**src/rtl/pipe_sched.sv**
```systemverilog
// Pipeline sequencer for the 5-stage RV64 core: bus handshakes, load-use stall,
// pcsrc redirect and per-stage enable/bubble generation. Optional PIPE_SCHED_PERF_EN adds perf counters.
module pipe_sched #(
  parameter int unsigned CNT_W = 32
) (
  input  logic             clk,
  input  logic             reset,
  output logic             i_req,
  input  logic             i_data_ok,
  output logic             d_req,
  input  logic             d_data_ok,
  input  logic             mem_access,
  input  logic [4:0]       id_ra1,
  input  logic [4:0]       id_ra2,
  input  logic             ex_valid,
  input  logic             ex_memread,
  input  logic [4:0]       ex_dst,
  input  logic             redirect,
  output logic             en_pc,
  output logic             en_id,
  output logic             en_ex,
  output logic             en_mem,
  output logic             en_wb,
  output logic             bubble_ex,
  output logic             flush_id
`ifdef PIPE_SCHED_PERF_EN
  ,
  output logic [CNT_W-1:0] perf_cycles,
  output logic [CNT_W-1:0] perf_istall,
  output logic [CNT_W-1:0] perf_dstall,
  output logic [CNT_W-1:0] perf_lu
`endif
);

  typedef enum logic [1:0] {I_IDLE, I_REQ, I_HOLD} istate_t;
  typedef enum logic [1:0] {D_IDLE, D_WAIT, D_DONE} dstate_t;

  istate_t istate, istate_nxt;
  dstate_t dstate, dstate_nxt;
  logic    drop, drop_nxt;

  logic mem_ok, if_ok, adv, lu, redir, take;

  always_ff @(posedge clk or posedge reset) begin
    if (reset) begin
      istate <= I_IDLE;
      dstate <= D_IDLE;
      drop   <= 1'b0;
    end else begin
      istate <= istate_nxt;
      dstate <= dstate_nxt;
      drop   <= drop_nxt;
    end
  end

  always_comb begin
    istate_nxt = istate;
    dstate_nxt = dstate;
    drop_nxt   = drop;

    mem_ok = !mem_access || d_data_ok || (dstate == D_DONE);
    if_ok  = (istate == I_HOLD) || ((istate == I_REQ) && i_data_ok && !drop);
    adv    = mem_ok && if_ok;
    lu     = ex_valid && ex_memread && (ex_dst != 5'd0) &&
             ((ex_dst == id_ra1) || (ex_dst == id_ra2));
    redir  = redirect && mem_ok;
    // The fetch side only hands a word over when decode actually loads it,
    // so a load-use stall keeps the returned word parked in HOLD.
    take   = (adv && !lu) || redir;

    // Outputs are forced low while reset is asserted, independent of the clock.
    i_req     = !reset && (istate == I_REQ);
    d_req     = !reset && ((dstate == D_WAIT) || ((dstate == D_IDLE) && mem_access));
    en_pc     = !reset && take;
    en_id     = !reset && take;
    en_ex     = !reset && mem_ok;
    en_mem    = !reset && mem_ok;
    en_wb     = !reset && mem_ok;
    bubble_ex = !reset && mem_ok && (lu || redirect || !if_ok);
    flush_id  = !reset && redir;

    case (istate)
      I_IDLE: istate_nxt = I_REQ;
      I_REQ: begin
        if (i_data_ok) begin
          if (drop)       drop_nxt   = 1'b0;
          else if (!take) istate_nxt = I_HOLD;
        end else if (redir) begin
          drop_nxt = 1'b1;
        end
      end
      I_HOLD: if (take) istate_nxt = I_REQ;
      default: istate_nxt = I_IDLE;
    endcase

    case (dstate)
      D_IDLE: if (mem_access) dstate_nxt = d_data_ok ? D_DONE : D_WAIT;
      D_WAIT: if (d_data_ok)  dstate_nxt = D_DONE;
      D_DONE: if (mem_ok)     dstate_nxt = D_IDLE;
      default: dstate_nxt = D_IDLE;
    endcase
  end

`ifdef PIPE_SCHED_PERF_EN
  always_ff @(posedge clk or posedge reset) begin
    if (reset) begin
      perf_cycles <= '0;
      perf_istall <= '0;
      perf_dstall <= '0;
      perf_lu     <= '0;
    end else begin
      perf_cycles <= perf_cycles + CNT_W'(1);
      if (!if_ok)       perf_istall <= perf_istall + CNT_W'(1);
      if (!mem_ok)      perf_dstall <= perf_dstall + CNT_W'(1);
      if (lu && mem_ok) perf_lu     <= perf_lu + CNT_W'(1);
    end
  end
`endif

endmodule

```
**config.mk**
```make
export PLATFORM = ihp-sg13g2
export DESIGN_NAME = pipe_sched
export DESIGN_NICKNAME = d
export VERILOG_FILES = /design/src/rtl/pipe_sched.sv
export SDC_FILE = /design/constraint.sdc
export NUM_CORES = 1
export LEC_CHECK = 0
export BUFFER_PORTS_ARGS = -buffer_cell sg13g2_buf_2
export CAP_MARGIN = 15
export CORE_AREA = 18 18 81 84
export CTS_BUF_LIST = sg13g2_buf_4 sg13g2_buf_8
export DETAILED_ROUTE_END_ITERATION = 8
export DIE_AREA = 0 0 99 102
export GPL_TIMING_DRIVEN = 0
export PLACE_DENSITY = 0.45
export SLEW_MARGIN = 20
export SYNTH_ARGS = -nofsm -noshare
export SYNTH_HDL_FRONTEND = slang
export SYNTH_SLANG_ARGS = --single-unit
```
**constraint.sdc**
```tcl
create_clock -name clk -period 0.92 [get_ports clk]
set_clock_uncertainty 0.1 [all_clocks]
set_input_delay 0.092 -clock clk [delete_from_list [all_inputs] [get_ports clk]]
set_output_delay 0.092 -clock clk [all_outputs]
set_load 0.03 [all_outputs]
```
=== Word-level counts from Yosys, hierarchy flattened ===
Cells that the tools add are included.

* Bits of input ports: 23
* Bits in registers: 5
* Output and inout port bits: 9

* Reduce and logical (&&, ||, !) cells: 35
* Equal/unequal tests: 13
* Muxes and demuxes: 12

{| class="wikitable"
|+ Operators with widths
! cell !! number
|-
| $mux W2 || 8
|-
| $logic_and A1 B1 Y1 || 15
|-
| $ne A2 B2 Y1 const B || 7
|-
| $pmux W2 S3 || 2
|-
| $eq A5 B5 Y1 || 2
|-
| $logic_or A1 B1 Y1 || 8
|-
| $logic_not A1 Y1 || 5
|-
| $reduce_bool A5 Y1 || 1
|-
| $eq A2 B1 Y1 const B || 2
|-
| $eq A2 B2 Y1 const B || 2
|-
| $logic_not A2 Y1 || 2
|-
| $reduce_and A4 Y1 || 1
|-
| $reduce_and A3 Y1 || 1
|-
| $mux W1 || 2
|-
| $reduce_and A2 Y1 || 1
|-
| $reduce_bool A2 Y1 || 1
|}

=== Longest topological paths before layout ===
Gate-level depths: netlist of run 1.

* Depth after elaboration: 11
* Depth in mapped cells: 6

=== Worst setup path before layout of run 1 ===
OpenSTA, ideal clock, no wires.

* Path type: reg2out
* Start point: register dstate[0]
* End point: output en_pc
* Path slack: -0.444 ns
* Path buffers: 1
* Cell stages (with the launch flop): 7
* Data arrival time: 1.172 ns
* Path through: dfrbpq_1 > nand2b_1 > and3_1 > nor2_1 > inv_1 > a21oi_1 > buf_1

* Longest elaborated chain between the ends: 6
* Elaborated cells on any way between the ends: 7

{| class="wikitable"
|+ RTL lines
! item !! RTL line !! text
|-
| start, declared || 39 || <nowiki>dstate_t dstate, dstate_nxt;</nowiki>
|-
| start signal, assigned || 51 || <nowiki>dstate <= dstate_nxt;</nowiki>
|-
| $eq A2 B2 Y1 (*) || 61 || <nowiki>mem_ok = !mem_access || d_data_ok || (dstate == D_DONE);</nowiki>
|-
| $logic_or A1 B1 Y1 (*) || 61 ||
|-
| $logic_and A1 B1 Y1 || 63 || <nowiki>adv = mem_ok && if_ok;</nowiki>
|-
| $logic_and A1 B1 Y1 || 69 || <nowiki>take = (adv && !lu) || redir;</nowiki>
|-
| $logic_or A1 B1 Y1 (*) || 69 ||
|-
| $logic_and A1 B1 Y1 (*) || -- ||
|-
| end, declared || 19 || <nowiki>output logic en_pc,</nowiki>
|}

Every way passes the cells marked *; elsewhere a longest branch is shown, timed or not.

=== Worst setup path in the final report of run 1 ===
* Start point: register istate[0]
* End point: output en_pc

* Longest elaborated chain between the ends: 8
* Elaborated cells on any way between the ends: 9

{| class="wikitable"
|+ RTL lines
! item !! RTL line !! text
|-
| start, declared || 38 || <nowiki>istate_t istate, istate_nxt;</nowiki>
|-
| start signal, assigned || 50 || <nowiki>istate <= istate_nxt;</nowiki>
|-
| $eq A2 B1 Y1 || 62 || <nowiki>if_ok = (istate == I_HOLD) || ((istate == I_REQ) && i_data_ok && !drop);</nowiki>
|-
| $logic_and A1 B1 Y1 (2 in a row) || 62 ||
|-
| $logic_or A1 B1 Y1 (*) || 62 ||
|-
| $logic_and A1 B1 Y1 (*) || 63 ||
|-
| $logic_and A1 B1 Y1 (*) || 69 ||
|-
| $logic_or A1 B1 Y1 (*) || 69 ||
|-
| $logic_and A1 B1 Y1 (*) || 74 || <nowiki>en_pc = !reset && take;</nowiki>
|}

Marked as above.

==> results of run 1 <==
## synthesized netlist by cell type (all sizes together)
| master | instances | area [um2] |
|---|---|---|
| a21oi | 2 | 18.1 |
| a22oi | 2 | 21.7 |
| and2 | 4 | 36.3 |
| and3 | 1 | 12.7 |
| buf | 3 | 21.8 |
| dfrbpq | 5 | 245 |
| inv | 7 | 38.1 |
| nand2 | 2 | 14.5 |
| nand2b | 2 | 18.1 |
| nand3 | 2 | 18.1 |
| nor2 | 8 | 58.1 |
| nor2b | 2 | 18.1 |
| nor3 | 2 | 32.7 |
| nor4 | 1 | 10.9 |
| o21ai | 8 | 72.6 |
| or2 | 1 | 9.07 |
| or4 | 1 | 14.5 |
| xor2 | 10 | 145 |
## power by group through the flow
stage | sequential [mW] | clock [mW] | combinational [mW]
2_1_floorplan | 0.322 | 0 | 0.126
3_3_place_gp | 0.324 | 0 | 0.203
3_5_place_dp | 0.324 | 0 | 0.203
4_1_cts | 0.322 | 0.193 | 0.268
5_1_grt | 0.324 | 0.204 | 0.321
6_report | 0.322 | 0.188 | 0.296
## layout by cell type (no fill, tap or decap), drive strengths merged, types with 2 or more instances in the layout
| cell | instances |
|---|---|
| inv | 8 |
| nand2 | 2 |
| nor2 | 8 |
| buf | 50 |
| nor3 | 2 |
| a22oi | 2 |
| a21oi | 2 |
| dfrbpq | 5 |
| and2 | 4 |
| nand2b | 2 |
| xor2 | 10 |
| dlygate4sd3 | 2 |
| nor2b | 2 |
| nand3 | 2 |
| o21ai | 8 |
## worst min path at each step
stage	from	endpoint	slack [ps]
3_3_place_gp	d_data_ok	dstate[0]$_DFFE_PP0P_	120
2_1_floorplan	d_data_ok	dstate[0]$_DFFE_PP0P_	50
4_1_cts	d_data_ok	dstate[1]$_DFFE_PP0P_	20
6_report	d_data_ok	dstate[1]$_DFFE_PP0P_	20
5_1_grt	redirect	drop$_DFFE_PP0P_	30
3_5_place_dp	d_data_ok	dstate[0]$_DFFE_PP0P_	120
## state kept, by name, indices dropped and copies added, names as in the netlist
name / flops
drop: 1
dstate: 2
istate: 2
## metal layers
layer   global-route usage  up-vias  wire length (um)
Metal2              0.0771      226              1210
Metal1                   -      308                 -
Metal3              0.0580        5              1120
Metal5                   0        -                 0
Metal4                   0        0                37
## kinds of logic (layout without fill, tap and decap cells)
family / after synthesis / count (layout)
flip-flops: 5 / 5
AND/OR/NAND/NOR: 26 / 26
AO/OA/AOI/OAI: 12 / 12
buffers and inverters: 10 / 60
XOR/XNOR: 10 / 10
## layout make-up
type | instances | area, um2
plain buffers | 3 | 56.2
inverters | 7 | 39.9
flip-flops and latches | 5 | 247
clock buffers | 3 | 43.5
multi-input cells | 48 | 537
fillers | 277 | 2490
clock inverters | 1 | 5.44
repair buffers | 46 | 593
## tightest hold or removal path: cells and delay by family
family / cells / cell delay (ps)
buffers and inverters: 2 / 110
AND/OR/NAND/NOR: 1 / 40
## what timing repair did
action / CTS / global route
pin swaps: 6 / 4
setup endpoints to repair: 8 / 10
setup buffers: 13 / 5
hold endpoints to repair: 2 / 0
gates resized for setup: 19 / 11
hold buffers: 2 / 0
## metrics by stage
step / hold slack [ps] / total power, mW / util / cell area [um2]
4_1_cts: 17.7 / 0.783 / 0.346 / 1390
3_5_place_dp: 117 / 0.527 / 0.278 / 1110
5_1_grt: 25.8 / 0.849 / 0.380 / 1520
3_3_place_gp: 117 / 0.527 / 0.278 / 1110
6_report: 19.3 / 0.806 / 0.380 / 1520
2_1_floorplan: 47.9 / 0.448 / - / 833
==> impl_results.md, run 1 <==
- Run status: finished, violations left
- Failing checks: negative setup slack
- Final-stage net count: 137
- Fmax: 874 MHz
- Internal: 0.605 mW
- PwrDens: 529 nW/um2
- Switching share of power: 0.249
- Synth warn: 1
- Worst R2R End: istate[0]$_DFFE_PP0P_
- Seq pwr share: 0.399
- Vias in the first global route: 589
- PortBufs: 31
- FF-to-FF path depth: 7
- Critical Path AT: 950 ps
- Max-Cap Viols: 0
- Crit start category: flip-flop
- Drt via density: 4.77
- Sw power: 0.201 mW
- Initial Util: 0.201
- Diodes inserted: 0
- Worst Setup Slack, final: -225 ps
- Avg WL per Cell: 21.0 um
- Worst vdd ir: 1620 uV
- Hold Path Stages: 3
- Io pins: 32
- Routed Antenna Nets: 0
- Largest family of logic cells by synthesized area: simple AND/OR/NAND/NOR gates
- Initial antenna violation count: 0
- Tightest Pin Transition: 165 ps
- Synth Net Count: 86
- Crit-path slowest cell: dfrbpq_2
- Mapped Area: 806 um2
- Number of core rows: 17
- Layout cell share with drive strength beyond 1: 0.451
- Final hold vios: 0
- Core box area: 4010 um2
- Pin count of the biggest net entering global routing: 7
- CTS tree: built
- Die height: 102 um
- Post-Place Cells: 94
- H-tree level count: 1
- Setup crit start: istate[0]$_DFFE_PP0P_
- Num Clock Sinks: 5
- Slew Viols, Final: 0
- Reg2reg start: dstate[0]$_DFFE_PP0P_
- Worst-skew pair later-pin latency: 160 ps
- Drt total wl: 2380 um
- Grt total ovfl: 0
- Worst Path Buf+Inv: 2
- Worst Setup EP: en_pc
- First-pass GRT wire length: 3660 um
- CP top delay family: compound AO/OA/AOI/OAI gates
- Final setup fails: 8
- Worst path most repeated cell: o21ai_1
- 1st-pass router iterations: 4
- Total Negative Setup Slacks: -1100 ps
- Part of the power in the clock network: 0.233
- Worst EP required: 730 ps
- Leakage: 166 nW
- CP max FO: 3
- DRC Markers: 0
- Unrepaired setup endpoints after global routing: true
- Place WS: -275 ps
- Synth-to-layout area growth: 89.0%
- Synth Area per Inst: 12.8 um2
- Max-fanout violation count: 0
- TAP cells: 0
- Routability Congestion: 0.557
- R2R setup slack: 60 ps
- Tot GR Track Use: 0.0334
- CP Cell Sequence: nor2b_2 > nand2_2 > o21ai_1 > o21ai_1 > a21oi_2 > buf_8 > buf_16
- Hold Crit Class: in2reg
- Max_slew headroom: 0.934
- Worst setup EP type: output port
- Die W: 99 um
- Vias: 539
- Synth Instances: 63
- Num CTS Buffers: 3
- Fin cells: 113
- Minimum clock period: 1140 ps
- Post-synthesis compound-gate area fraction: 0.140
- Multiplexer share of the synthesized area: 0
- Post-synthesis simple-gate area fraction: 0.302
- Max clock buf depth: 2
- Xor and xnor fraction of the mapped netlist area: 0.180
- Crit share post-route: 1.24
- Clock Root Buffer: buf_4
- Combinational Power Share: 0.368
- Distinct cells, synth: 18
- Critical path depth: 7
- Post-synthesis sequential area ratio: 0.304
- Yosys reg bits: 5
- Max incr delay on CP: 190 ps
- DP HPWL: 1820 um
- Clk pin slew, worst setup/hold paths: 30 ps
- Initial DRC count: 15
- Die area: 10100 um2
- WS Path Type: reg2out
No activity file was read; power rests on OpenSTA's default activity.
==> inputs of run 2 (changes only) <==
BUFFER_PORTS_ARGS = -buffer_cell sg13g2_buf_4   (was -buffer_cell sg13g2_buf_2)
==> impl_results.md, run 2 (synthesized netlist as in run 1, its figures left out) <==
- Clock Root Buffer: buf_4
- Place WS: -264 ps (+10.4 ps)
- Worst setup EP type: output port
- Critical Path AT: 930 ps (-20 ps)
- Failing checks: negative setup slack
- Initial Util: 0.201 (unchanged)
- Largest regs: dstate x2, istate x2, drop x1
- Vias in the first global route: 591 (+0.34%)
- Detail Route Metal3 WL: 1130 um (+0.89%)
- Core box area: 4010 um2 (unchanged)
- Leakage: 168 nW (+0.89%)
- Unrepaired setup endpoints after global routing: true
- Routed wl Metal4: 7 um (-81%)
- Internal: 0.618 mW (+2.2%)
- Worst Setup Slack, final: -202 ps (+22.7 ps)
- Number of core rows: 17 (unchanged)
- Num Clock Sinks: 5 (unchanged)
- WS Path Type: reg2out
- Routed Antenna Nets: 0 (unchanged)
- H-tree level count: 1 (unchanged)
- Commonest cells after routing, fill and taps aside: 26 x buf_4, 10 x xor2_1, 8 x o21ai_1
- Fin cells: 110 (-2.7%)
- Sw power: 0.186 mW (-7.4%)
- Die height: 102 um (unchanged)
- Die area: 10100 um2 (unchanged)
- Initial DRC count: 14 (-1)
- Slew Viols, Final: 0 (unchanged)
- Worst hold slack: 19.0 ps (-0.263 ps)
- Final setup fails: 8 (unchanged)
- Grt total ovfl: 0 (unchanged)
- Drt total wl: 2290 um (-3.7%)
- Drt via density: 4.77 (about the same)
- Post-Place Cells: 94 (unchanged)
- Crit share post-route: 1.22 (-0.0247)
- Tot GR Track Use: 0.0342 (+0.000834)
- Max-fanout violation count: 0 (unchanged)
- Hold Crit Class: in2reg
- Pin count of the biggest net entering global routing: 7 (unchanged)
- Clk pin slew, worst setup/hold paths: 30 ps (about the same)
- Avg WL per Cell: 20.8 um (-1.0%)
- Seq pwr share: 0.401 (+0.002)
- FF-to-FF path depth: 5 (-2)
- Worst EP required: 730 ps (about the same)
- TAP cells: 0 (unchanged)
- Num CTS Buffers: 3 (unchanged)
- Final-stage net count: 134 (-2.2%)
- Total Negative Setup Slacks: -933 ps (+164 ps)
- Max_slew headroom: 0.938 (+0.00356)
- Max clock buf depth: 2 (unchanged)
- Combinational Power Share: 0.380 (+0.012)
- Tightest Pin Transition: 156 ps (-8.93 ps)
- PortBufs: 31 (unchanged)
- CP max FO: 2 (-1)
- Worst vdd ir: 1420 uV (-12%)
- Crit start category: flip-flop
- CTS tree: built
- Worst-skew pair later-pin latency: 150 ps (about the same)
- First-pass GRT wire length: 3750 um (+2.4%)
- Die W: 99 um (unchanged)
- Synth-to-layout area growth: 95.7%
- DRC Markers: 0 (unchanged)
- 1st-pass router iterations: 2 (-2)
- Routed length on Metal2: 1150 um (-5.5%)
- Final hold vios: 0 (unchanged)
- Initial antenna violation count: 0 (unchanged)
- Fmax: 891 MHz (+2.0%)
- Run status: finished, violations left
- Switching share of power: 0.231 (-0.0180)
- Top sig layer: Metal4
- Max-Cap Viols: 0 (unchanged)
- # fillers: 253 (-8.7%)
- Layout cell share with drive strength beyond 1: 0.445 (-0.00587)
- Minimum clock period: 1120 ps (-22.7 ps)
- Routability Congestion: 0.531 (-4.6%)
- PwrDens: 510 nW/um2 (-3.6%)
- Hold Path Stages: 3 (unchanged)
- Most common cell after layout, fill and taps aside: buf_4
- Part of the power in the clock network: 0.219 (-0.014)
- Io pins: 32 (unchanged)
- Diodes inserted: 0 (unchanged)
- DP HPWL: 1900 um (+4.6%)
- Vias: 525 (-2.6%)
[run 2: area by class of cell]
class | count | area [um2] | share of cell area
inverter | 7 | 39.9 | 0.0253
timing repair buffer | 43 | 677 | 0.429
buffer | 3 | 41.7 | 0.0265
clock buffer | 3 | 43.5 | 0.0276
clock inverter | 1 | 5.44 | 0.00345
multi-input combinational | 48 | 523 | 0.331
sequential | 5 | 247 | 0.157
[run 2: worst max-delay path: stages, from the launching register on]
cell	delay (ps)
dfrbpq_2	180
nor2b_2	100
nand2_1	50
o21ai_1	70
buf_1	110
and2_1	100
a21oi_2	60
buf_8	90
[run 2: through the flow]
step	utilization	cell area (um2)	total power, mW
2_1_floorplan	-	833	0.448
3_3_place_gp	0.320	1280	0.563
3_5_place_dp	0.320	1280	0.563
4_1_cts	0.376	1510	0.794
5_1_grt	0.393	1580	0.847
6_report	0.393	1580	0.804
[run 2: final timing paths]
check / startpoint / endpoint / slack [ps]
max: istate[0]$_DFFE_PP0P_ / bubble_ex / -200
min: redirect / drop$_DFFE_PP0P_ / 20
max reg2reg: dstate[0]$_DFFE_PP0P_ / istate[0]$_DFFE_PP0P_ / 30
min reg2reg: drop$_DFFE_PP0P_ / drop$_DFFE_PP0P_ / 200
max in group asynchronous: reset / istate[0]$_DFFE_PP0P_ / 530
min in group asynchronous: reset / drop$_DFFE_PP0P_ / 170
[run 2: power by group through the flow]
stage                     registers, mW  logic [mW]  clock network, mW
final                             0.322       0.306              0.176
after global routing              0.324       0.329              0.193
after CTS                         0.322       0.291              0.181
after detailed placement          0.324       0.239                  0
after global placement            0.324       0.239                  0
after floorplan                   0.322       0.126                  0
[run 2: timing repair]
item	in CTS	in global routing
setup endpoints to repair	8	11
hold buffers	2	0
pin swaps	5	4
setup buffers	11	3
gates resized for setup	12	6
endpoints found under the hold margin	2	0
[run 2: metal layers]
layer,GRT usage,vias to the layer above
Metal4,0,0
Metal3,0.0598,2
Metal1,-,307
Metal5,0,-
Metal2,0.0785,216
==> inputs of run 3 (changes only) <==
PLACE_DENSITY = 0.44   (was 0.45)
clock period = 1.3 ns   (was 0.92 ns; I/O delays follow)
==> impl_results.md, run 3 (synthesized netlist as in run 1, its figures left out) <==
- Run status: completed
- PortBufs: 31 (unchanged)
- Io pins: 32 (unchanged)
- Tightest Pin Transition: 232 ps (+75.6 ps)
- Most common cell after layout, fill and taps aside: buf_4
- Die height: 102 um (unchanged)
- CP max FO: 4 (+2)
- R2R setup slack: 440 ps (+410 ps)
- Placed Area: 1260 um2 (-1.8%)
- Number of core rows: 17 (unchanged)
- Place WS: 45.4 ps (+310 ps)
- Drt total wl: 2220 um (-2.8%)
- DP HPWL: 1910 um (+0.66%)
- Crit start category: flip-flop
- WS Path Type: reg2out
- Layout cell share with drive strength beyond 1: 0.404 (-0.0416)
- Worst Setup Slack, final: 101 ps (+303 ps)
- Register area: 247 um2 (unchanged)
- Worst EP required: 1070 ps (+340 ps)
- CP top delay family: simple AND/OR/NAND/NOR gates
- Worst setup EP type: output port
- Post-Place Cells: 94 (unchanged)
- Largest regs: dstate x2, istate x2, drop x1
- First-pass GRT wire length: 3570 um (-4.8%)
- Multi-input gate area: 519 um2 (-0.69%)
- Worst vdd ir: 1210 uV (-15%)
- Initial Util: 0.201 (unchanged)
- Final setup fails: 0 (-8)
- # fillers: 280 (+11%)
- Reg2reg start: istate[0]$_DFFE_PP0P_
- Final hold vios: 0 (unchanged)
- Avg WL per Cell: 21.4 um (+2.8%)
- Clk pin slew, worst setup/hold paths: 30 ps (about the same)
- Hold Crit Class: in2reg
- Max-Cap Viols: 0 (unchanged)
- Max incr delay on CP: 190 ps (about the same)
- Crit share post-route: 0.922
- Slew Viols, Final: 0 (unchanged)
- Num Clock Sinks: 5 (unchanged)
- Worst-skew pair later-pin latency: 160 ps (about the same)
- Final-stage net count: 128 (-4.5%)
- Clock Root Buffer: buf_4
- Routed Antenna Nets: 0 (unchanged)
- Routability Congestion: 0.536 (+0.87%)
- Hold worst-path end: drop$_DFFE_PP0P_
- Crit-path slowest cell: dfrbpq_2
- Minimum clock period: 1200 ps
- Fmax: 834 MHz
- Hold Path Stages: 2 (-1)
- Tot GR Track Use: 0.0337 (-0.000521)
- Pin count of the biggest net entering global routing: 7 (unchanged)
- Drt via density: 4.74 (-0.68%)
- Commonest cells after routing, fill and taps aside: 34 x buf_4, 10 x xor2_1, 8 x o21ai_1, 8 x buf_1
- Vias in the first global route: 569 (-3.7%)
- Worst Path Buf+Inv: 2 (unchanged)
- Final Instance Area: 1380 um2 (-13%)
- Core box area: 4010 um2 (unchanged)
- Num CTS Buffers: 3 (unchanged)
- Leakage: 173 nW (+3.1%)
- TAP cells: 0 (unchanged)
- Die W: 99 um (unchanged)
- Max-fanout violation count: 0 (unchanged)
- Unrepaired setup endpoints after global routing: false
- Diodes inserted: 0 (unchanged)
- Total Negative Setup Slacks: 0 ps (+933 ps)
- Fin cells: 104 (-5.5%)
- PwrDens: 385 nW/um2 (-25%)
- Synth-to-layout area growth: 71.2%
- Critical Path AT: 970 ps (+40 ps)
- Max_slew headroom: 0.908 (-0.0301)
- 1st-pass router iterations: 3 (+1)
- Initial DRC count: 7 (-7)
- DRC Markers: 0 (unchanged)
- Worst R2R End: istate[1]$_DFFE_PP0P_
- H-tree level count: 1 (unchanged)
- CP Cell Sequence: nor2b_2 > nand2_1 > o21ai_1 > buf_1 > and2_1 > a21oi_2 > buf_4
- Vias: 493 (-6.1%)
- Grt total ovfl: 0 (unchanged)
- Hold wc startpoint: i_data_ok
- Die area: 10100 um2 (unchanged)
- CTS tree: built
- Initial antenna violation count: 0 (unchanged)
- Max clock buf depth: 2 (unchanged)
- FF-to-FF path depth: 5 (unchanged)
run 3: worst max path at each step:
stage	end	slack [ps]	cells after the start	from
floorplan	en_pc	30	6	dstate[0]$_DFFE_PP0P_
detailed placement	en_pc	50	7	ex_dst[0]
CTS	en_pc	20	7	istate[0]$_DFFE_PP0P_
global placement	en_pc	60	7	ex_dst[0]
finish	bubble_ex	100	7	istate[0]$_DFFE_PP0P_
global route	bubble_ex	4	7	istate[0]$_DFFE_PP0P_
run 3: power breakdown:
part | switching, mW | internal [mW]
logic | 0.0812 | 0.0930
registers | 0.00564 | 0.223
clock network | 0.0410 | 0.0862
run 3: repair_timing:
item,in CTS,in global routing
endpoints found under the setup margin,2,3
hold buffers,1,0
endpoints found under the hold margin,1,0
gates cloned,0,0
resized for setup,2,3
setup buffers,0,6
pin swaps,0,1
run 3: layout make-up:
class / instances / area share
plain buffers: 2 / 0.0105
clock buffers: 3 / 0.0316
clock inverters: 1 / 0.00395
repair buffers: 38 / 0.370
multi-input cells: 48 / 0.376
inverters: 7 / 0.0289
flip-flops and latches: 5 / 0.179
run 3: layer usage:
layer | up-vias | track usage | wire length [um]
Metal5 | - | 0 | 0
Metal4 | 0 | 0 | 0
Metal3 | 2 | 0.0580 | 1110
Metal2 | 201 | 0.0785 | 1110
Metal1 | 290 | - | -
run 3: metrics by stage:
stage	util	power [mW]	hold WS [ps]
6_report	0.344	0.531	26.3
5_1_grt	0.344	0.565	26.5
4_1_cts	0.333	0.525	24.4
3_5_place_dp	0.314	0.392	166
3_3_place_gp	0.314	0.390	166
2_1_floorplan	-	0.310	85.9
